Note: the PDK is modified. The flow below ran on ASAP7 with modified .lib files, in which the cells' delays, pin capacitances and power were randomly rescaled. The results are therefore not those of the original ASAP7. The other PDK files (.lef, .gds, wire RC) are unchanged.

[config.mk]
export PLATFORM = asap7
export DESIGN_NAME = iq_dac_scheduler
export DESIGN_NICKNAME = d
export VERILOG_FILES = /design/src/rtl/iq_sched_pkg.sv /design/src/rtl/iq_pair_fifo.sv /design/src/rtl/iq_dac_scheduler.sv
export SDC_FILE = /design/constraint.sdc
export NUM_CORES = 1
export LEC_CHECK = 0
export ABC_AREA = 0
export BUFFER_PORTS_ARGS = -buffer_cell BUFx4_ASAP7_75t_R
export CORE_UTILIZATION = 30
export CORNER = WC
export CTS_CLUSTER_DIAMETER = 10
export DETAILED_ROUTE_END_ITERATION = 16
export GPL_TIMING_DRIVEN = 1
export SETUP_SLACK_MARGIN = 50.0
export SKIP_CTS_REPAIR_TIMING = 1
export SLEW_MARGIN = 20
export SYNTH_ARGS = -nofsm -noshare
export SYNTH_HDL_FRONTEND = slang
export SYNTH_SLANG_ARGS = --single-unit
export WC_NLDM_LIB_FILES = /design/modified/asap7sc7p5t_AO_RVT_SS_nldm_211120.lib /design/modified/asap7sc7p5t_INVBUF_RVT_SS_nldm_220122.lib /design/modified/asap7sc7p5t_OA_RVT_SS_nldm_211120.lib /design/modified/asap7sc7p5t_SIMPLE_RVT_SS_nldm_211120.lib /design/modified/asap7sc7p5t_SEQ_RVT_SS_nldm_220123.lib
[constraint.sdc]
# times in ps, capacitances in fF
create_clock -name i_Clock -period 1135 [get_ports i_Clock]
set_clock_uncertainty 10 [all_clocks]
set_input_delay 227 -clock i_Clock [delete_from_list [all_inputs] [get_ports i_Clock]]
set_output_delay 227 -clock i_Clock [all_outputs]
set_load 0.5 [all_outputs]
[src/rtl/iq_sched_pkg.sv]
`default_nettype none
// ============================================================================
// Module   : iq_sched_pkg
// Brief    : Shared types and constants for the I/Q DAC scheduler.
// Revision : 1.0 - initial release
// ============================================================================
package iq_sched_pkg;

    // Scheduler FSM encoding; 2'd3 is unused and recovers to idle.
    typedef enum logic [1:0] {
        S_IDLE    = 2'd0,
        S_PREFILL = 2'd1,
        S_STREAM  = 2'd2
    } state_t;

    // DAC code driven whenever no sample is being streamed.
    localparam logic [7:0] c_MIDSCALE = 8'h80;

    // One FIFO entry holds {I, Q}.
    localparam int c_PAIR_W = 16;

endpackage
`default_nettype wire

[src/rtl/iq_pair_fifo.sv]
`default_nettype none
// ============================================================================
// Module   : iq_pair_fifo
// Brief    : Synchronous FIFO of {I,Q} pairs with flush and overflow pulse.
//            Pointers carry one extra wrap bit so count = wptr - rptr.
// Revision : 1.0 - initial release
// ============================================================================
module iq_pair_fifo
    import iq_sched_pkg::*;
#(
    parameter int DEPTH = 16,
    parameter int WIDTH = c_PAIR_W
) (
    input  logic                     i_Clock,
    input  logic                     i_Reset_n,
    input  logic                     i_Flush,
    input  logic                     i_Push,
    input  logic [WIDTH-1:0]         i_Push_Data,
    input  logic                     i_Pop,
    output logic [WIDTH-1:0]         o_Pop_Data,
    output logic                     o_Full,
    output logic                     o_Empty,
    output logic [$clog2(DEPTH):0]   o_Count,
    output logic                     o_Overflow
);

    localparam int                c_AW    = $clog2(DEPTH);
    localparam logic [c_AW:0]     c_DEPTH = (c_AW + 1)'(DEPTH);

    logic [WIDTH-1:0] r_mem [DEPTH];
    logic [c_AW:0]    r_wptr;
    logic [c_AW:0]    r_rptr;
    logic             w_wr;
    logic             w_rd;

    assign o_Count    = r_wptr - r_rptr;
    assign o_Full     = (o_Count == c_DEPTH);
    assign o_Empty    = (r_wptr == r_rptr);
    assign o_Pop_Data = r_mem[r_rptr[c_AW-1:0]];

    // A simultaneous pop frees the slot, so a push while full is still taken.
    assign w_wr       = i_Push && !i_Flush && (!o_Full || i_Pop);
    assign w_rd       = i_Pop  && !i_Flush && !o_Empty;
    assign o_Overflow = i_Push && !i_Flush && o_Full && !i_Pop;

    // Storage array; contents are don't-care until written.
    always_ff @(posedge i_Clock) begin
        if (w_wr) begin
            r_mem[r_wptr[c_AW-1:0]] <= i_Push_Data;
        end
    end

    // Read/write pointers; flush empties the FIFO in one cycle.
    always_ff @(posedge i_Clock or negedge i_Reset_n) begin
        if (!i_Reset_n) begin
            r_wptr <= '0;
            r_rptr <= '0;
        end else if (i_Flush) begin
            r_wptr <= '0;
            r_rptr <= '0;
        end else begin
            if (w_wr) r_wptr <= r_wptr + 1'b1;
            if (w_rd) r_rptr <= r_rptr + 1'b1;
        end
    end

endmodule
`default_nettype wire

[src/rtl/iq_dac_scheduler.sv]
`default_nettype none
// ============================================================================
// Module   : iq_dac_scheduler
// Brief    : Pairs UART bytes into I/Q samples, buffers them and releases one
//            pair per sample period to the DACs; mid-scale when idle.
// Revision : 1.0 - initial release
// ============================================================================
module iq_dac_scheduler
    import iq_sched_pkg::*;
#(
    parameter int         CLKS_PER_SAMPLE = 100,
    parameter int         FIFO_DEPTH      = 16,
    parameter int         PREFILL         = 4,
    parameter int         GAP_TIMEOUT     = 1000,
    parameter logic [7:0] MIDSCALE        = c_MIDSCALE
) (
    input  logic                          i_Clock,
    input  logic                          i_Reset_n,
    input  logic                          i_Rx_DV,
    input  logic [7:0]                    i_Rx_Byte,
    input  logic                          i_Enable,
    output logic [7:0]                    o_I_Data,
    output logic [7:0]                    o_Q_Data,
    output logic                          o_Sample_Strobe,
    output logic                          o_Underflow,
    output logic                          o_Overflow,
    output logic [$clog2(FIFO_DEPTH):0]   o_Fill,
    output logic [1:0]                    o_State,
    output logic                          o_I_LED,
    output logic                          o_Q_LED
);

    localparam int                  c_FILL_W    = $clog2(FIFO_DEPTH) + 1;
    localparam logic [c_FILL_W-1:0] c_PREFILL_N = c_FILL_W'(PREFILL);
    localparam logic [15:0]         c_TICK_LAST = 16'(CLKS_PER_SAMPLE - 1);
    localparam logic [15:0]         c_GAP_LAST  = 16'(GAP_TIMEOUT - 1);

    logic                r_en_meta;
    logic                r_en_s;
    logic                r_phase_q;
    logic [7:0]          r_i_byte;
    logic [15:0]         r_gap;
    logic [15:0]         r_tick;
    state_t              r_state;

    logic                w_push;
    logic                w_pop;
    logic                w_flush;
    logic                w_full;
    logic                w_empty;
    logic                w_fifo_ovf;
    logic [c_PAIR_W-1:0] w_head;

    assign w_push  = r_en_s && r_phase_q && i_Rx_DV;
    assign w_pop   = r_en_s && (r_state == S_STREAM) && (r_tick == c_TICK_LAST) && !w_empty;
    // Disable discards everything buffered; the unused encoding flushes too.
    assign w_flush = !r_en_s || (r_state == state_t'(2'd3));
    assign o_State = r_state;

    iq_pair_fifo #(
        .DEPTH (FIFO_DEPTH),
        .WIDTH (c_PAIR_W)
    ) u_fifo (
        .i_Clock     (i_Clock),
        .i_Reset_n   (i_Reset_n),
        .i_Flush     (w_flush),
        .i_Push      (w_push),
        .i_Push_Data ({r_i_byte, i_Rx_Byte}),
        .i_Pop       (w_pop),
        .o_Pop_Data  (w_head),
        .o_Full      (w_full),
        .o_Empty     (w_empty),
        .o_Count     (o_Fill),
        .o_Overflow  (w_fifo_ovf)
    );

    // Two-flop synchroniser for the asynchronous enable level.
    always_ff @(posedge i_Clock or negedge i_Reset_n) begin
        if (!i_Reset_n) begin
            r_en_meta <= 1'b0;
            r_en_s    <= 1'b0;
        end else begin
            r_en_meta <= i_Enable;
            r_en_s    <= r_en_meta;
        end
    end

    // Byte pairing with gap timeout that re-aligns to the I byte.
    always_ff @(posedge i_Clock or negedge i_Reset_n) begin
        if (!i_Reset_n) begin
            r_phase_q <= 1'b0;
            r_i_byte  <= '0;
            r_gap     <= '0;
            o_I_LED   <= 1'b0;
            o_Q_LED   <= 1'b0;
        end else if (!r_en_s) begin
            r_phase_q <= 1'b0;
            r_gap     <= '0;
        end else if (!r_phase_q) begin
            if (i_Rx_DV) begin
                r_i_byte  <= i_Rx_Byte;
                r_phase_q <= 1'b1;
                r_gap     <= '0;
                o_I_LED   <= ~o_I_LED;
            end
        end else if (i_Rx_DV) begin
            r_phase_q <= 1'b0;
            o_Q_LED   <= ~o_Q_LED;
        end else if (r_gap == c_GAP_LAST) begin
            r_phase_q <= 1'b0;
            r_gap     <= '0;
        end else begin
            r_gap <= r_gap + 16'd1;
        end
    end

    // Scheduler FSM: sample-period counter, registered DAC outputs and flags.
    always_ff @(posedge i_Clock or negedge i_Reset_n) begin
        if (!i_Reset_n) begin
            r_state         <= S_IDLE;
            r_tick          <= '0;
            o_I_Data        <= MIDSCALE;
            o_Q_Data        <= MIDSCALE;
            o_Sample_Strobe <= 1'b0;
            o_Underflow     <= 1'b0;
            o_Overflow      <= 1'b0;
        end else begin
            o_Sample_Strobe <= 1'b0;
            if (w_fifo_ovf) o_Overflow <= 1'b1;
            if (!r_en_s) begin
                r_state     <= S_IDLE;
                r_tick      <= '0;
                o_I_Data    <= MIDSCALE;
                o_Q_Data    <= MIDSCALE;
                o_Underflow <= 1'b0;
                o_Overflow  <= 1'b0;
            end else begin
                case (r_state)
                    S_IDLE: begin
                        r_tick   <= '0;
                        o_I_Data <= MIDSCALE;
                        o_Q_Data <= MIDSCALE;
                        r_state  <= S_PREFILL;
                    end
                    S_PREFILL: begin
                        if (o_Fill >= c_PREFILL_N) begin
                            r_state <= S_STREAM;
                            r_tick  <= '0;
                        end
                    end
                    S_STREAM: begin
                        if (r_tick == c_TICK_LAST) begin
                            r_tick          <= '0;
                            o_Sample_Strobe <= 1'b1;
                            if (!w_empty) begin
                                o_I_Data <= w_head[15:8];
                                o_Q_Data <= w_head[7:0];
                            end else begin
                                o_Underflow <= 1'b1;
                                o_I_Data    <= MIDSCALE;
                                o_Q_Data    <= MIDSCALE;
                                r_state     <= S_PREFILL;
                            end
                        end else begin
                            r_tick <= r_tick + 16'd1;
                        end
                    end
                    default: begin
                        r_state  <= S_IDLE;
                        r_tick   <= '0;
                        o_I_Data <= MIDSCALE;
                        o_Q_Data <= MIDSCALE;
                    end
                endcase
            end
        end
    end

    // Full is visible through o_Fill; kept as a named net for debug probing.
    logic w_full_unused;
    assign w_full_unused = w_full;

endmodule
`default_nettype wire

[asap7_excerpts/config.mk]
# From asap7/config.mk (excerpt)
# The design's config.mk overrides what is set with ?=.
export DONT_USE_CELLS          = *x1p*_ASAP7* *xp*_ASAP7*
export DONT_USE_CELLS          += SDF* ICG*
export IO_PLACER_H             ?= M4
export IO_PLACER_V             ?= M5
export MIN_ROUTING_LAYER       ?= M2
export MIN_CLK_ROUTING_LAYER   ?= M4
export MAX_ROUTING_LAYER       ?= M7
[asap7_excerpts/tech.lef]
# From asap7/lef/asap7_tech_1x_201209.lef (excerpt)
LAYER M2
  TYPE ROUTING ;
  DIRECTION HORIZONTAL ;
  WIDTH 0.018 ;
  PITCH 0.045 0.036 ;
END M2
LAYER M3
  TYPE ROUTING ;
  DIRECTION VERTICAL ;
  PITCH 0.036 ;
  WIDTH 0.018 ;
END M3
LAYER M4
  TYPE ROUTING ;
  DIRECTION HORIZONTAL ;
  PITCH 0.048 ;
  WIDTH 0.024 ;
END M4
LAYER M5
  TYPE ROUTING ;
  DIRECTION VERTICAL ;
  PITCH 0.048 ;
  WIDTH 0.024 ;
END M5
LAYER M6
  TYPE ROUTING ;
  DIRECTION HORIZONTAL ;
  PITCH 0.064 ;
  WIDTH 0.032 ;
END M6
LAYER M7
  TYPE ROUTING ;
  DIRECTION VERTICAL ;
  PITCH 0.064 ;
  WIDTH 0.032 ;
  TYPE ROUTING ;
  DIRECTION VERTICAL ;
END M7
# From asap7/lef/asap7sc7p5t_28_R_1x_220121a.lef (excerpt)
SITE asap7sc7p5t
  CLASS CORE ;
  SIZE 0.054 BY 0.270 ;
END asap7sc7p5t
[asap7_excerpts/setRC.tcl]
# From asap7/setRC.tcl (excerpt)
# kohm/um and fF/um, for estimates until the routed wires are extracted.
set_layer_rc -layer M2 -resistance 4.62311E-02 -capacitance 1.84542E-01
set_layer_rc -layer M3 -resistance 3.63251E-02 -capacitance 1.53955E-01
set_layer_rc -layer M4 -resistance 2.03083E-02 -capacitance 1.89434E-01
set_layer_rc -layer M5 -resistance 1.93005E-02 -capacitance 1.71593E-01
set_layer_rc -layer M6 -resistance 1.18619E-02 -capacitance 1.76146E-01
set_layer_rc -layer M7 -resistance 1.25311E-02 -capacitance 1.47030E-01
set_wire_rc -signal -resistance 3.23151E-02 -capacitance 1.73323E-01
set_wire_rc -clock -resistance 5.13971E-02 -capacitance 1.44549E-01
[asap7_excerpts/modified/cells.lib]
/* Modified .lib (not the original ASAP7 values) */
/* An excerpt, not the whole library; the values are the modified ones that the flow read. Cells:
   for some kinds of gate, the type with the most total area after synthesis (run 1). Some cells of
   the worst setup path after layout (run 1) are included. Delay tables are given for some arcs of
   that path, cut to the rows and columns near its slews and loads. Of an arc's conditions, only
   those that set its delay on the path are kept. Further tables are examples, with their first few
   index points only. Units and nominal conditions, the same in each file, are given once. Other
   cells, attributes and tables are omitted. */
/* /design/modified/asap7sc7p5t_AO_RVT_SS_nldm_211120.lib (modified) */
library (asap7sc7p5t_AO_RVT_SS_nldm_211120) {
  delay_model : table_lookup;
  capacitive_load_unit (1,ff);
  leakage_power_unit : "1pW";
  time_unit : "1ps";
  voltage_unit : "1V";
  input_threshold_pct_fall : 50;
  input_threshold_pct_rise : 50;
  nom_voltage : 0.63;
  output_threshold_pct_fall : 50;
  output_threshold_pct_rise : 50;
  slew_lower_threshold_pct_fall : 10;
  slew_lower_threshold_pct_rise : 10;
  slew_upper_threshold_pct_fall : 90;
  slew_upper_threshold_pct_rise : 90;
  lu_table_template (delay_template_7x7_x1) {
    variable_1 : input_net_transition;
    variable_2 : total_output_net_capacitance;
  }
  power_lut_template (power_template_7x7_x1) {
    variable_1 : input_transition_time;
    variable_2 : total_output_net_capacitance;
  }
  cell (AO221x1_ASAP7_75t_R) {
    area : 0.1458;
    pin (Y) {
      direction : output;
      function : "(A1 * A2) + (B1 * B2) + (C)";
      timing () {
        related_pin : "A2";
        timing_sense : positive_unate;
        timing_type : combinational;
        when : "(A1 * !B1 * !B2 * !C)";
        cell_rise (delay_template_7x7_x1) {
          index_1 ("160, 320");
          index_2 ("1.44, 2.88, 5.76");
          values ( \
            "49.7389, 56.5807, 68.9695", \
            "63.9879, 71.112, 83.7662" \
          );
        }
      }
    }
    pin (A1) {
      direction : input;
      capacitance : 0.419669;
    }
    pin (A2) {
      direction : input;
      capacitance : 0.388481;
    }
    pin (B1) {
      direction : input;
      capacitance : 0.46431;
    }
    pin (B2) {
      direction : input;
      capacitance : 0.433019;
    }
    pin (C) {
      direction : input;
      capacitance : 0.429979;
    }
  }
  cell (AOI21x1_ASAP7_75t_R) {
    area : 0.11664;
    leakage_power () {
      value : 1573.63;
    }
    pin (Y) {
      direction : output;
      function : "(!A1 * !B) + (!A2 * !B)";
      internal_power () {
        related_pin : "B";
        when : "(!A1 * !A2)";
        rise_power (power_template_7x7_x1) {
          index_1 ("5, 10");
          index_2 ("0.36, 0.72");
          values ( \
            "0.232756, 0.235606", \
            "0.228745, 0.230257" \
          );
        }
      }
    }
    pin (A1) {
      direction : input;
      capacitance : 0.988272;
    }
    pin (A2) {
      direction : input;
      capacitance : 0.849938;
    }
    pin (B) {
      direction : input;
      capacitance : 1.0237;
    }
  }
}
/* /design/modified/asap7sc7p5t_INVBUF_RVT_SS_nldm_220122.lib (modified) */
library (asap7sc7p5t_INVBUF_RVT_SS_nldm_211120) {
  lu_table_template (delay_template_7x7_x1) {
    variable_1 : input_net_transition;
    variable_2 : total_output_net_capacitance;
  }
  cell (BUFx2_ASAP7_75t_R) {
    area : 0.0729;
    leakage_power () {
      value : 2395.09;
    }
    pin (Y) {
      direction : output;
      function : "A";
    }
    pin (A) {
      direction : input;
      capacitance : 0.51663;
    }
  }
  cell (BUFx4_ASAP7_75t_R) {
    area : 0.10206;
    pin (Y) {
      direction : output;
      function : "A";
      timing () {
        related_pin : "A";
        timing_sense : positive_unate;
        timing_type : combinational;
        cell_rise (delay_template_7x7_x1) {
          index_1 ("10, 20, 40");
          index_2 ("2.88, 5.76, 11.52");
          values ( \
            "17.2691, 20.2053, 25.255", \
            "19.0502, 21.9795, 27.0232", \
            "22.8141, 25.7252, 30.7668" \
          );
        }
      }
    }
    pin (A) {
      direction : input;
      capacitance : 0.521613;
    }
  }
  cell (INVx1_ASAP7_75t_R) {
    area : 0.04374;
    leakage_power () {
      value : 749.587;
    }
    pin (Y) {
      direction : output;
      function : "!A";
      timing () {
        related_pin : "A";
        timing_sense : negative_unate;
        timing_type : combinational;
        cell_rise (delay_template_7x7_x1) {
          index_1 ("10, 20, 40");
          index_2 ("11.52, 23.04, 46.08");
          values ( \
            "45.2973, 86.5038, 168.895", \
            "47.312, 88.545, 170.815", \
            "51.5297, 92.6122, 174.942" \
          );
        }
      }
    }
    pin (A) {
      direction : input;
      capacitance : 0.607704;
    }
  }
}
/* /design/modified/asap7sc7p5t_OA_RVT_SS_nldm_211120.lib (modified) */
library (asap7sc7p5t_OA_RVT_SS_nldm_211120) {
  lu_table_template (delay_template_7x7_x1) {
    variable_1 : input_net_transition;
    variable_2 : total_output_net_capacitance;
  }
  cell (OA211x2_ASAP7_75t_R) {
    area : 0.11664;
    leakage_power () {
      value : 2154.93;
    }
    pin (Y) {
      direction : output;
      function : "(A1 * B * C) + (A2 * B * C)";
      timing () {
        related_pin : "A1";
        timing_sense : positive_unate;
        timing_type : combinational;
        cell_rise (delay_template_7x7_x1) {
          index_1 ("5, 10");
          index_2 ("1.44, 2.88");
          values ( \
            "33.6722, 39.479", \
            "34.907, 40.6996" \
          );
        }
      }
    }
    pin (A1) {
      direction : input;
      capacitance : 0.443468;
    }
    pin (A2) {
      direction : input;
      capacitance : 0.471775;
    }
    pin (B) {
      direction : input;
      capacitance : 0.357643;
    }
    pin (C) {
      direction : input;
      capacitance : 0.367653;
    }
  }
}
/* /design/modified/asap7sc7p5t_SIMPLE_RVT_SS_nldm_211120.lib (modified) */
library (asap7sc7p5t_SIMPLE_RVT_SS_nldm_211120) {
  lu_table_template (delay_template_7x7_x1) {
    variable_1 : input_net_transition;
    variable_2 : total_output_net_capacitance;
  }
  power_lut_template (power_template_7x7_x1) {
    variable_1 : input_transition_time;
    variable_2 : total_output_net_capacitance;
  }
  cell (AND4x1_ASAP7_75t_R) {
    area : 0.10206;
    leakage_power () {
      value : 1756.92;
    }
    pin (Y) {
      direction : output;
      function : "(A * B * C * D)";
      timing () {
        related_pin : "A";
        timing_sense : positive_unate;
        timing_type : combinational;
        cell_rise (delay_template_7x7_x1) {
          index_1 ("5, 10");
          index_2 ("0.72, 1.44, 2.88");
          values ( \
            "19.9832, 23.3056, 28.9436", \
            "20.5128, 23.8234, 29.4193" \
          );
        }
      }
      internal_power () {
        related_pin : "D";
        rise_power (power_template_7x7_x1) {
          index_1 ("5, 10, 20");
          index_2 ("0.72, 1.44");
          values ( \
            "0.0909412, 0.0934581", \
            "0.0888899, 0.0911696", \
            "0.0858105, 0.0881259" \
          );
        }
      }
    }
    pin (A) {
      direction : input;
      capacitance : 0.425857;
    }
    pin (B) {
      direction : input;
      capacitance : 0.393425;
    }
    pin (C) {
      direction : input;
      capacitance : 0.390628;
    }
    pin (D) {
      direction : input;
      capacitance : 0.40539;
    }
  }
  cell (FAx1_ASAP7_75t_R) {
    area : 0.20412;
    leakage_power () {
      value : 2615.4;
    }
    pin (CON) {
      direction : output;
      function : "(!A * !B) + (!A * !CI) + (!B * !CI)";
      timing () {
        related_pin : "A";
        timing_sense : negative_unate;
        timing_type : combinational;
        cell_rise (delay_template_7x7_x1) {
          index_1 ("5, 10, 20");
          index_2 ("0.72, 1.44, 2.88");
          values ( \
            "17.1242, 22.6024, 33.4668", \
            "18.1245, 23.6195, 34.5099", \
            "19.8914, 25.4059, 36.2861" \
          );
        }
      }
    }
    pin (SN) {
      direction : output;
      function : "(A * B * !CI) + (A * !B * CI) + (!A * B * CI) + (!A * !B * !CI)";
    }
    pin (A) {
      direction : input;
      capacitance : 1.69823;
    }
    pin (B) {
      direction : input;
      capacitance : 1.85817;
    }
    pin (CI) {
      direction : input;
      capacitance : 1.41006;
    }
  }
  cell (NAND2x1_ASAP7_75t_R) {
    area : 0.08748;
    leakage_power () {
      value : 1570.65;
    }
    pin (Y) {
      direction : output;
      function : "(!A) + (!B)";
      timing () {
        related_pin : "A";
        timing_sense : negative_unate;
        timing_type : combinational;
        cell_rise (delay_template_7x7_x1) {
          index_1 ("20, 40");
          index_2 ("1.44, 2.88");
          values ( \
            "23.6136, 32.46", \
            "30.5903, 39.5904" \
          );
        }
      }
    }
    pin (A) {
      direction : input;
      capacitance : 0.739919;
    }
    pin (B) {
      direction : input;
      capacitance : 0.739555;
    }
  }
  cell (NAND3x1_ASAP7_75t_R) {
    area : 0.16038;
    pin (Y) {
      direction : output;
      function : "(!A) + (!B) + (!C)";
      timing () {
        related_pin : "B";
        timing_sense : negative_unate;
        timing_type : combinational;
        cell_fall (delay_template_7x7_x1) {
          index_1 ("10, 20, 40");
          index_2 ("0.72, 1.44, 2.88, 5.76");
          values ( \
            "12.5504, 15.5108, 21.3623, 33.0468", \
            "15.0336, 18.1346, 24.0219, 35.6792", \
            "18.4087, 22.163, 28.8137, 40.6934" \
          );
        }
      }
    }
    pin (A) {
      direction : input;
      capacitance : 0.96424;
    }
    pin (B) {
      direction : input;
      capacitance : 0.936888;
    }
    pin (C) {
      direction : input;
      capacitance : 0.895424;
    }
  }
  cell (NOR2x1_ASAP7_75t_R) {
    area : 0.08748;
    leakage_power () {
      value : 1163.18;
    }
    pin (Y) {
      direction : output;
      function : "(!A * !B)";
      timing () {
        related_pin : "A";
        timing_sense : negative_unate;
        timing_type : combinational;
        cell_rise (delay_template_7x7_x1) {
          index_1 ("5, 10");
          index_2 ("0.72, 1.44");
          values ( \
            "10.4585, 13.9461", \
            "11.6826, 15.196" \
          );
        }
      }
    }
    pin (A) {
      direction : input;
      capacitance : 0.883793;
    }
    pin (B) {
      direction : input;
      capacitance : 0.898315;
    }
  }
  cell (OR3x1_ASAP7_75t_R) {
    area : 0.08748;
    leakage_power () {
      value : 889.288;
    }
    pin (Y) {
      direction : output;
      function : "(A) + (B) + (C)";
      timing () {
        related_pin : "A";
        timing_sense : positive_unate;
        timing_type : combinational;
        cell_rise (delay_template_7x7_x1) {
          index_1 ("5, 10, 20");
          index_2 ("0.72, 1.44");
          values ( \
            "12.898, 16.1656", \
            "14.0673, 17.3509", \
            "16.3992, 19.6654" \
          );
        }
      }
    }
    pin (A) {
      direction : input;
      capacitance : 0.527212;
    }
    pin (B) {
      direction : input;
      capacitance : 0.490467;
    }
    pin (C) {
      direction : input;
      capacitance : 0.490967;
    }
  }
  cell (TIEHIx1_ASAP7_75t_R) {
    area : 0.04374;
    leakage_power () {
      value : 1.87334;
    }
    pin (H) {
      direction : output;
      function : "1";
    }
  }
  cell (XNOR2x2_ASAP7_75t_R) {
    area : 0.16038;
    leakage_power () {
      value : 3542.36;
    }
    pin (Y) {
      direction : output;
      function : "(A * B) + (!A * !B)";
      timing () {
        related_pin : "A";
        timing_sense : positive_unate;
        timing_type : combinational;
        when : "B";
        cell_rise (delay_template_7x7_x1) {
          index_1 ("5, 10");
          index_2 ("1.44, 2.88");
          values ( \
            "18.691, 22.1405", \
            "19.4667, 22.9174" \
          );
        }
      }
    }
    pin (A) {
      direction : input;
      capacitance : 0.784906;
    }
    pin (B) {
      direction : input;
      capacitance : 0.747148;
    }
  }
}
/* /design/modified/asap7sc7p5t_SEQ_RVT_SS_nldm_220123.lib (modified) */
library (asap7sc7p5t_SEQ_RVT_SS_nldm_220123) {
  lu_table_template (delay_template_7x7) {
    variable_1 : input_net_transition;
    variable_2 : total_output_net_capacitance;
  }
  power_lut_template (passive_power_template_7x1) {
    variable_1 : input_transition_time;
  }
  cell (DFFASRHQNx1_ASAP7_75t_R) {
    area : 0.37908;
    pin (QN) {
      direction : output;
      function : "IQN";
      timing () {
        related_pin : "CLK";
        timing_sense : non_unate;
        timing_type : rising_edge;
        cell_fall (delay_template_7x7) {
          index_1 ("10, 20, 40");
          index_2 ("11.52, 23.04");
          values ( \
            "131.96, 180.176", \
            "135.008, 183.278", \
            "140.764, 189.018" \
          );
        }
      }
    }
    pin (CLK) {
      direction : input;
      capacitance : 0.403603;
    }
    pin (D) {
      direction : input;
      capacitance : 0.490864;
    }
    pin (RESETN) {
      direction : input;
      capacitance : 0.654743;
    }
    pin (SETN) {
      direction : input;
      capacitance : 0.954561;
    }
    ff (IQN,IQNN) {
      clear : "!SETN";
      clocked_on : "CLK";
      next_state : "!D";
      preset : "!RESETN";
    }
  }
  cell (DFFHQNx1_ASAP7_75t_R) {
    area : 0.2916;
    leakage_power () {
      value : 3022.31;
    }
    pin (QN) {
      direction : output;
      function : "IQN";
    }
    pin (CLK) {
      direction : input;
      capacitance : 0.415373;
      internal_power () {
        when : "(!D * !QN)";
        fall_power (passive_power_template_7x1) {
          index_1 ("5, 10");
          values ( \
            "0.279807, 0.278503" \
          );
        }
      }
    }
    pin (D) {
      direction : input;
      capacitance : 0.487995;
    }
    ff (IQN,IQNN) {
      clocked_on : "CLK";
      next_state : "!D";
    }
  }
}
# results with the modified .lib
== Cells and area after synthesis (run 1), for the excerpt's cell types ==
Instances and area
  DFFHQNx1: number 256, area of all instances 74.650 µm²
  DFFASRHQNx1: number 76, area of all instances 28.810 µm²
  AND4x1: number 234, area of all instances 23.882 µm²
  AOI21x1: number 186, area of all instances 21.695 µm²
  OA211x2: number 130, area of all instances 15.163 µm²
  BUFx2: number 195, area of all instances 14.216 µm²
  NAND2x1: number 134, area of all instances 11.722 µm²
  INVx1: number 196, area of all instances 8.573 µm²
  OR3x1: number 71, area of all instances 6.211 µm²
  NOR2x1: number 45, area of all instances 3.937 µm²
  XNOR2x2: number 9, area of all instances 1.443 µm²
  NAND3x1: number 7, area of all instances 1.123 µm²
  FAx1: number 2, area of all instances 0.408 µm²
  AO221x1: number 2, area of all instances 0.292 µm²
  TIEHIx1: number 1, area of all instances 0.044 µm²
  types not in the excerpt (22): number 351, area of all instances 35.765 µm²
  total: number 1895, area of all instances 247.933 µm²

== Worst setup path after layout (run 1), arc by arc ==
Extracted parasitics: loads include the wires, and delays are computed at the effective capacitance, not at the whole load.
Launch
  path kind: register to output
  clock arrival at the launching flip-flop: 60.6 ps
Arc by arc
  DFFASRHQNx1: arc CLK -> QN, edge in and out rise -> fall, input wire delay 0.0 ps, input transition 12.7 ps, fanout 16, load 11.53 fF, cell delay 131.2 ps
  BUFx2: arc A -> Y, edge in and out fall -> fall, input wire delay 0.8 ps, input transition 121.8 ps, fanout 13, load 11.36 fF, cell delay 40.8 ps
  INVx1: arc A -> Y, edge in and out fall -> rise, input wire delay 4.7 ps, input transition 37.5 ps, fanout 24, load 21.28 fF, cell delay 81.5 ps
  AO221x1: arc A2 -> Y, edge in and out rise -> rise, input wire delay 10.5 ps, input transition 186.4 ps, fanout 2, load 1.65 fF, cell delay 53.0 ps
  NAND3x1: arc B -> Y, edge in and out rise -> fall, input wire delay 0.1 ps, input transition 24.1 ps, fanout 4, load 2.66 fF, cell delay 24.0 ps
  NAND2x1: arc A -> Y, edge in and out fall -> rise, input wire delay 0.1 ps, input transition 39.0 ps, fanout 2, load 1.46 fF, cell delay 30.3 ps
  BUFx4: arc A -> Y, edge in and out rise -> rise, input wire delay 0.2 ps, input transition 33.6 ps, fanout 1, load 0.90 fF, cell delay 19.6 ps
End of the path
  data arrival time: 457.4 ps
  required time: 898.0 ps
  path slack: 440.6 ps

# results with the modified .lib
==> flow_metrics.tcl, run 1 <==
set metrics [dict create \
    synth_comb_area_leader "simple AND/OR/NAND/NOR gates" \
    ys_types 37 \
    route.m3.wl_um 3110 \
    finalNetCount 1860 \
    start_util_pct 30.2 \
    slowest_delay_ps 131 \
    first_global_vias 15500 \
    finalSetupViolations 0 \
    p_leak_nw 3350 \
    hold_path.class "flip-flop to flip-flop" \
    worstSetupEndpointType "output pin" \
    relSlewSlack_pct 8.86 \
    route.detailed.drc 0 \
    yosys.area_share.simple_pct 24.9 \
    ys_top_cells_by_area "DFFHQNx1, DFFASRHQNx1, AND4x1" \
    r2r_start "u_fifo.r_rptr[3]" \
    m2Wirelength_um 2340 \
    fin_cells 2126 \
    antenna_cells 0 \
    fin_crit_ps 694 \
    viasPerCell 8.39 \
    via_count 17800 \
    arrival_ps 457 \
    drt-wirelength-per-cell_um 2.92 \
    m2_usage_pct 18.2 \
    die_x_um 30.7 \
    max_cap_violations 0 \
    outcome "complete, no violations" \
    worstReg2RegEnd "u_fifo.r_mem[4][6]" \
    h-tree-depth 1 \
    synth_compound_area_share_pct 22.3 \
    timing.reg2reg.setup_slack_ps 497 \
    crit_chain "BUFx2, INVx1, AO221x1, NAND3x1, NAND2x1, BUFx4" \
    clockBufferDepth 3 \
    clk_pin_slew_ps 13 \
    dp_hpwl_um 3780 \
    drive_above_1_share_pct 16.5 \
    wl_m4_um 640 \
    synthAdderAreaFrac_pct 0.165 \
    drt_iter0_drc 427 \
    ir_worst_vdd_v 0.000770 \
    syn_avg_cell_area_sq_um 0.131 \
    design_area_sq_um 259 \
    gp_congestion 0.563 \
    num_rows 106 \
    area_growth_pct 4.62 \
    ys_warn_count 1 \
    syn_inst 1895 \
    holdPathStages 1 \
    cts_tree "done" \
    reg2reg_depth 9 \
    grt-ovfl-total 0 \
    netlist_area_sq_um 248 \
    dieArea_sq_um 945 \
    finalPower_w 0.000411 \
    timing.final.crit_share_pct 61.2 \
    rsz0062_at_grt "no" \
    grtUsagem3_pct 16.1 \
    grt_max_degree 175 \
    globalRoutem4Util_pct 1.75 \
    cp.required_ps 898 \
    yosys.area.top_type_share_pct 30.1 \
    ys_seq_area_share_pct 41.7 \
    start_kind "flip-flop" \
    ios 40 \
    grt_pass1_wl_um 9150 \
    worstSetupPathType "flip-flop to output pin" \
    top_usage_layer "M2" \
    max_freq_mhz 1440 \
    ant_nets 0 \
    tns_ps 0 \
    cp-startpoint "u_fifo.r_rptr[3]" \
    layout_commonest_cell "DFFHQNx1" \
    synth_xor_area_share_pct 1.16 \
    layout_common_cells "DFFHQNx1, AND4x1, INVx1, AOI21x1, NAND2x1" \
    critPathTopFamily "buffers and inverters" \
    placed_cells 2083 \
    power.density_mw_per_mm2 1590 \
    crit_slowest_cell "DFFASRHQNx1" \
    endpoint "o_Fill[4]" \
    port_buffers 39 \
    critical_path_buf_inv_count 3 \
    firstDrtPassIters 5 \
    drt-total-wl_um 6200 \
    die_h_um 30.7 \
    clk_latency_ps 62 \
    nFillCells 3613 \
    hold_viol_final 0 \
    cp_max_fo 24 \
    synth_largest_area_cell "DFFHQNx1" \
    cts_root_buffer "BUFx8" \
    slew_violations 0 \
    fp.coreArea_sq_um 821 \
    path_depth 6 \
    ys_seq_elements 332 \
    worst_pin_slew_ps 292 \
    grt_usage_pct 7.69 \
    placed_area_sq_um 249 \
    cts_buffers 21 \
    clock-sinks 332 \
]
[final cells by class]
| cell class | count | area, sq um | share of cell area (%) |
|---|---|---|---|
| inverters | 196 | 8.57 | 3.31 |
| clock buffers | 28 | 7.77 | 3.00 |
| clock inverters | 9 | 0.831 | 0.320 |
| multi-input cells | 1157 | 120 | 46.4 |
| tie cells | 76 | 3.32 | 1.28 |
| flip-flops and latches | 332 | 103 | 39.9 |
| repair buffers | 62 | 7.32 | 2.82 |
| well taps | 266 | 7.76 | 2.99 |
[synthesized netlist by cell type (all sizes together)]
master / instances
DFFHQN: 256
OA211: 130
AO31: 1
AND3: 51
OAI21: 25
AO21: 118
DFFASRHQN: 76
NAND3: 9
AO221: 2
OR2: 12
AO211: 1
OAI22: 14
AOI21: 186
OR4: 10
AO32: 4
XNOR2: 9
AND4: 235
OR5: 12
OR3: 71
AND2: 25
AOI221: 1
FA: 2
NOR2: 45
NAND2: 134
INV: 196
XOR2: 9
BUF: 209
OA21: 17
TIEHI: 1
AND5: 34
[state kept, by name, indices dropped and copies added, names as in the netlist]
register and flops:
r_tick 16, o_Overflow 1, r_gap 16, o_State 2, u_fifo.r_mem 256, o_Underflow 1
o_Sample_Strobe 1, r_phase_q 1, u_fifo.r_rptr 5, r_en_meta 1, o_I_LED 1, o_Q_LED 1
r_i_byte 8, r_en_s 1, o_I_Data 8, u_fifo.r_wptr 5, o_Q_Data 8
[metal layers]
metal  vias up  part of all wire [%]
M1        6530                     -
M2       10000                    38
M3        1182                    50
M4          90                    10
M5           0                   1.8
M6           0                     0
M7           -                     0
[metrics by stage]
stage / hold slack (ps) / util [%] / setup WS [ps]
final: 42.8 / 31.6 / 441
after global routing: 44.3 / 31.6 / 437
after floorplan: 40.7 / - / 624
after CTS: 43.5 / 31.4 / 449
after global placement: 43.3 / 30.3 / 516
after detailed placement: 43.6 / 30.4 / 515
[worst min-delay path by stage]
stage,endpoint,slack [ps],startpoint
2_1_floorplan,r_en_s,41,r_en_meta
3_3_place_gp,r_en_s,43,r_en_meta
3_5_place_dp,r_en_s,44,r_en_meta
4_1_cts,r_en_s,44,r_en_meta
5_1_grt,r_en_s,44,r_en_meta
6_report,r_en_s,43,r_en_meta
[where the power goes]
group	leakage, nW	switching (W)	internal [W]
Clock	223	0.0000969	0.0000749
Sequential	908	0.0000136	0.000166
Combinational	2220	0.0000310	0.0000263
[cells by family (layout without fill, tap and decap cells)]
kind of cell,after synthesis,count (layout)
and+or+nand+nor,638,638
AOI/OAI and AO/OA,499,499
buffers and inverters,405,295
DFF,332,332
xor gates and xnor gates,18,18
adders and majority gates,2,2
other,1,76
No activity file was read; power rests on OpenSTA's default activity.
==> inputs of run 2 (changes only) <==
--- a/config.mk
+++ b/config.mk
@@ -5,7 +5,7 @@
 export SDC_FILE = /design/constraint.sdc
 export NUM_CORES = 1
 export LEC_CHECK = 0
-export ABC_AREA = 0
+export ABC_AREA = 1
 export BUFFER_PORTS_ARGS = -buffer_cell BUFx4_ASAP7_75t_R
 export CORE_UTILIZATION = 30
 export CORNER = WC
==> constraint.sdc (replaced) <==
# times in ps, capacitances in fF
create_clock -name i_Clock -period 645 [get_ports i_Clock]
set_clock_uncertainty 10 [all_clocks]
set_input_delay 129 -clock i_Clock [delete_from_list [all_inputs] [get_ports i_Clock]]
set_output_delay 129 -clock i_Clock [all_outputs]
set_load 0.5 [all_outputs]
# results with the modified .lib
==> run 2 against run 1 <==
Worst setup slack got worse by 290 ps. Combinational power rose to 2.6 times the previous value. Core utilization is essentially flat. Global-route usage decreased by 1.0 points. Largest power group is now the clock network.
==> flow_metrics.tcl, run 2 <==
set metrics [dict create \
    outcome "complete, no violations" \
    drt-total-wl_um 6180 \
    timing.reg2reg.setup_slack_ps 154 \
    worstReg2RegEnd "u_fifo.r_mem[11][6]" \
    area_growth_pct 4.62 \
    tns_ps 0 \
    max_cap_violations 0 \
    ys_types 31 \
    ir_worst_vdd_v 0.00170 \
    yosys.area.top_type_share_pct 25.5 \
    drive_above_1_share_pct 21.1 \
    ys_seq_elements 332 \
    finalSetupViolations 0 \
    cp_max_fo 51 \
    yosysMostFrequentCell "INVx1" \
    layout_commonest_cell "INVx1" \
    gp_congestion 0.535 \
    grt_max_degree 137 \
    h-tree-depth 1 \
    worst_pin_slew_ps 231 \
    power.density_mw_per_mm2 2660 \
    antenna_cells 0 \
    viasPerCell 7.37 \
    clock-sinks 332 \
    via_count 19300 \
    clk_pin_slew_ps 11 \
    netlist_area_sq_um 293 \
    port_buffers 39 \
    ys_seq_area_share_pct 35.3 \
    hold_viol_final 0 \
    crit_slowest_cell "DFFASRHQNx1" \
    cp-startpoint "u_fifo.r_wptr[2]" \
    largest_reg_flops 256 \
    hold_path.startpoint "r_en_meta" \
    slew_violations 0 \
    cts_buffers 24 \
    num_rows 115 \
    start_kind "flip-flop" \
    first_global_vias 16900 \
    async_flop_share_pct 22.9 \
    r2r_start "u_fifo.r_wptr[2]" \
    firstDrtPassIters 4 \
    die_x_um 33.2 \
    worstSetupPathType "flip-flop to flip-flop" \
    start_util_pct 30.2 \
    reg2reg_depth 11 \
    finalNetCount 2322 \
    synth_flop_cell "DFFHQNx1" \
    dieArea_sq_mm 0.00110 \
    path_common_cell "AOI21x1" \
    hold_path.class "flip-flop to flip-flop" \
    p_leak_nw 4060 \
    cts_root_buffer "BUFx8" \
    drt_iter0_drc 373 \
    nFillCells 4397 \
    die_h_um 33.2 \
    cp.required_ps 675 \
    ys_warn_count 1 \
    grt_usage_pct 6.66 \
    regArea_sq_um 103 \
    ant_nets 0 \
    arrival_ps 521 \
    route.detailed.drc 0 \
    grt_pass1_wl_um 9530 \
    syn_avg_cell_area_sq_um 0.125 \
    fin_cells 2614 \
    ys_top_cells_by_area "DFFHQNx1, AOI21x1, DFFASRHQNx1" \
    clockBufferDepth 3 \
    relSlewSlack_pct 27.9 \
    drt-wirelength-per-cell_um 2.36 \
    fp.coreArea_sq_um 969 \
    endpoint "u_fifo.r_mem[11][6]" \
    slowest_delay_ps 106 \
    synth_largest_area_cell "DFFHQNx1" \
    clk_latency_ps 64 \
    cts_tree "done" \
    dp_hpwl_um 3530 \
    worstSetupEndpointType "flip-flop" \
    multiInputGateArea_sq_um 155 \
    placed_cells 2569 \
    ios 40 \
    rsz0062_at_grt "no" \
    crit_chain "INVx1, AND2x2, AOI21x1, INVx1, NOR2x1, XOR2x2, AOI21x1, BUFx2, AND2x2, AOI21x1, NOR2x1" \
    fin_crit_ps 491 \
    grt-ovfl-total 0 \
    layout_common_cells "INVx1, AOI21x1, DFFHQNx1, AND4x1, NOR2x2" \
    synthTopCellsByCount "INVx1, AOI21x1, DFFHQNx1" \
    max_freq_mhz 2040 \
    timing.final.crit_share_pct 76.1 \
    syn_inst 2348 \
]
run 2: per-layer routing:
| layer | up-vias | track usage [%] | wire length [um] |
|---|---|---|---|
| M1 | 7509 | - | - |
| M2 | 11000 | 16.6 | 2630 |
| M3 | 700 | 13.6 | 3040 |
| M4 | 73 | 1.24 | 426 |
| M5 | 0 | 0.836 | 88 |
| M6 | 0 | 0 | 0 |
| M7 | - | 0 | 0 |
run 2: report_power, final:
group | leakage, nW | switching (W) | internal, W
Sequential | 782 | 0.0000172 | 0.000298
Clock | 256 | 0.000196 | 0.000149
Combinational | 3030 | 0.0000925 | 0.0000580
Total | 4060 | 0.000306 | 0.000505
run 2: kinds of logic after synthesis:
| group | count (synthesis) | share of synthesized area (%) |
|---|---|---|
| xor+xnor | 23 | 1.27 |
| simple gates | 711 | 25.9 |
| compound gates | 655 | 25.7 |
| buf+inv | 624 | 11.6 |
| flops | 332 | 35.3 |
| other cells | 1 | 0.0149 |
| fa+ha+maj | 2 | 0.139 |
run 2: cell type report:
type	instances	area share [%]
multi-input combinational	1391	50.7
sequential	332	33.8
inverter	411	5.94
tap	288	2.74
clock buffer	29	2.67
timing repair buffer	72	2.37
tie	76	1.09
clock inverter	15	0.757
run 2: worst min-delay path by stage:
stage	end	slack (ps)	cells past startpoint
finish	r_en_s	42	1
global route	r_en_s	46	1
detailed placement	r_en_s	43	1
floorplan	r_en_s	41	1
CTS	r_en_s	43	1
global placement	r_en_s	43	1
run 2: critical path, delay by kind of cell (launching register included):
kind                   cells  cell delay, ps
XOR/XNOR                   1              27
AO/OA/AOI/OAI              3              74
flip-flops                 1             106
buffers and inverters      3             102
AND/OR/NAND/NOR            4             133
run 2: stage by stage:
stage | hold WS, ps | total power (W) | instance area (sq um) | utilization (%) | setup WS, ps
floorplan | 40.7 | 0.000446 | 296 | - | 232
CTS | 43.3 | 0.000821 | 306 | 31.6 | 159
global route | 45.8 | 0.000846 | 306 | 31.6 | 132
detailed placement | 43.1 | 0.000475 | 295 | 30.5 | 159
finish | 42.3 | 0.000815 | 306 | 31.6 | 154
global placement | 43.2 | 0.000475 | 295 | 30.5 | 162
==> inputs of run 3 (changes only) <==
==> constraint.sdc (replaced) <==
# times in ps, capacitances in fF
create_clock -name i_Clock -period 510 [get_ports i_Clock]
set_clock_uncertainty 10 [all_clocks]
set_input_delay 102 -clock i_Clock [delete_from_list [all_inputs] [get_ports i_Clock]]
set_output_delay 102 -clock i_Clock [all_outputs]
set_load 0.5 [all_outputs]
# results with the modified .lib
==> run 3 against run 2 <==
Sequential share of layout area shrank 0.079 points. Maximum frequency increased by 13%. Core utilization grew 0.074 points. Critical endpoint is now u_fifo.r_mem[14][11]. Largest power group unchanged.
==> flow_metrics.tcl, run 3 (synthesis gave the netlist of run 2 again) <==
set metrics [dict create \
    crit_slowest_cell "DFFASRHQNx1" \
    power.density_mw_per_mm2 3370 \
    hold_path.class "input port to flip-flop" \
    cp.required_ps 541 \
    ios 40 \
    clockBufferDepth 3 \
    largest_reg_flops 256 \
    layout_commonest_cell "INVx1" \
    firstDrtPassIters 4 \
    rsz0062_at_grt "no" \
    design_area_sq_um 307 \
    cp_max_fo 19 \
    max_freq_mhz 2310 \
    cts_tree "done" \
    placed_area_sq_um 296 \
    hold_viol_final 0 \
    drt-wirelength-per-cell_um 2.41 \
    area_growth_pct 4.86 \
    dieArea_sq_mm 0.00110 \
    outcome "complete, no violations" \
    clock-sinks 332 \
    p_leak_nw 4090 \
    tns_ps 0 \
    worst_pin_slew_ps 224 \
    die_h_um 33.2 \
    cts_root_buffer "BUFx8" \
    antenna_cells 0 \
    grt_pass1_wl_um 9740 \
    h-tree-depth 1 \
    route.detailed.drc 0 \
    relSlewSlack_pct 30.0 \
    dp_hpwl_um 3620 \
    start_kind "flip-flop" \
    crit_chain "FAx1, AND3x1, NOR2x1, XOR2x2, AOI21x1, AND2x2, BUFx3, AOI21x1, NOR2x2" \
    arrival_ps 465 \
    clk_pin_slew_ps 11 \
    die_x_um 33.2 \
    via_count 19600 \
    grt_usage_pct 6.81 \
    ant_nets 0 \
    fin_crit_ps 433 \
    finalNetCount 2327 \
    finalSetupViolations 0 \
    first_global_vias 17000 \
    ir_worst_vdd_v 0.00193 \
    slowest_delay_ps 110 \
    timing.final.crit_share_pct 85.0 \
    drive_above_1_share_pct 21.3 \
    drt_iter0_drc 355 \
    layout_common_cells "INVx1, AOI21x1, DFFHQNx1, AND4x1, NOR2x2" \
    slew_violations 0 \
    path_common_cell "AOI21x1" \
    cts_buffers 25 \
    port_buffers 39 \
    grt_max_degree 126 \
    fp.coreArea_sq_um 969 \
    worstSetupEndpointType "flip-flop" \
    max_cap_violations 0 \
    worstSetupPathType "flip-flop to flip-flop" \
    drt-total-wl_um 6320 \
    num_rows 115 \
    grt-ovfl-total 0 \
    start_util_pct 30.2 \
    clk_latency_ps 64 \
    nFillCells 4377 \
    gp_congestion 0.536 \
    viasPerCell 7.47 \
]
==> run 3: final cells by class <==
class | instances | area [sq um] | area share, %
flip-flops and latches | 332 | 103 | 33.7
tie cells | 76 | 3.32 | 1.08
clock inverters | 14 | 2.45 | 0.798
inverters | 411 | 18.2 | 5.92
multi-input cells | 1391 | 155 | 50.5
well taps | 288 | 8.40 | 2.74
repair buffers | 76 | 7.55 | 2.46
clock buffers | 31 | 8.46 | 2.75
==> run 3: worst paths after layout <==
kind                                   from                    to  slack, ps  cells after the start
hold reg to reg                   r_en_meta                r_en_s         35                      1
setup reg to reg           u_fifo.r_wptr[1]  u_fifo.r_mem[14][11]         77                      9
min in group asynchronous         i_Reset_n                r_en_s         53                      1
setup / recovery           u_fifo.r_wptr[1]  u_fifo.r_mem[14][11]         77                      9
max in group asynchronous         i_Reset_n           o_Q_Data[7]        364                      1
hold / removal                     i_Enable             r_en_meta         31                      1
==> run 3: metal layers <==
metal | wire, um | GRT usage [%]
M7 | 0 | 0
M6 | 0 | 0
M5 | 104 | 0.854
M4 | 403 | 1.09
M3 | 3090 | 13.8
M2 | 2720 | 17.3
==> run 3: power breakdown <==
group,switching (W),total (W),internal (W)
Combinational,0.000113,0.000189,0.0000733
Sequential,0.0000219,0.000400,0.000377
Clock,0.000250,0.000444,0.000194
==> run 3: critical path: cells and delay by family, from the launching register on <==
kind | cells | cell delay (ps)
AO/OA/AOI/OAI | 2 | 63
adder cells (fa/ha/maj) | 1 | 37
flip-flops | 1 | 110
AND/OR/NAND/NOR | 4 | 107
XOR/XNOR | 1 | 27
buffers and inverters | 1 | 42
==> run 3: per-stage QoR <==
stage | utilization (%) | cells | hold WS [ps] | setup slack, ps | power (W)
6_report | 31.7 | 2619 | 30.7 | 76.7 | 0.00103
5_1_grt | 31.7 | 2619 | 24.5 | 64.9 | 0.00107
4_1_cts | 31.7 | 2619 | 24.5 | 79.0 | 0.00104
3_5_place_dp | 30.6 | 2574 | 41.7 | 86.6 | 0.000596
3_3_place_gp | 30.6 | 2574 | 41.1 | 95.7 | 0.000596
2_1_floorplan | - | 2423 | 40.7 | 97.6 | 0.000563
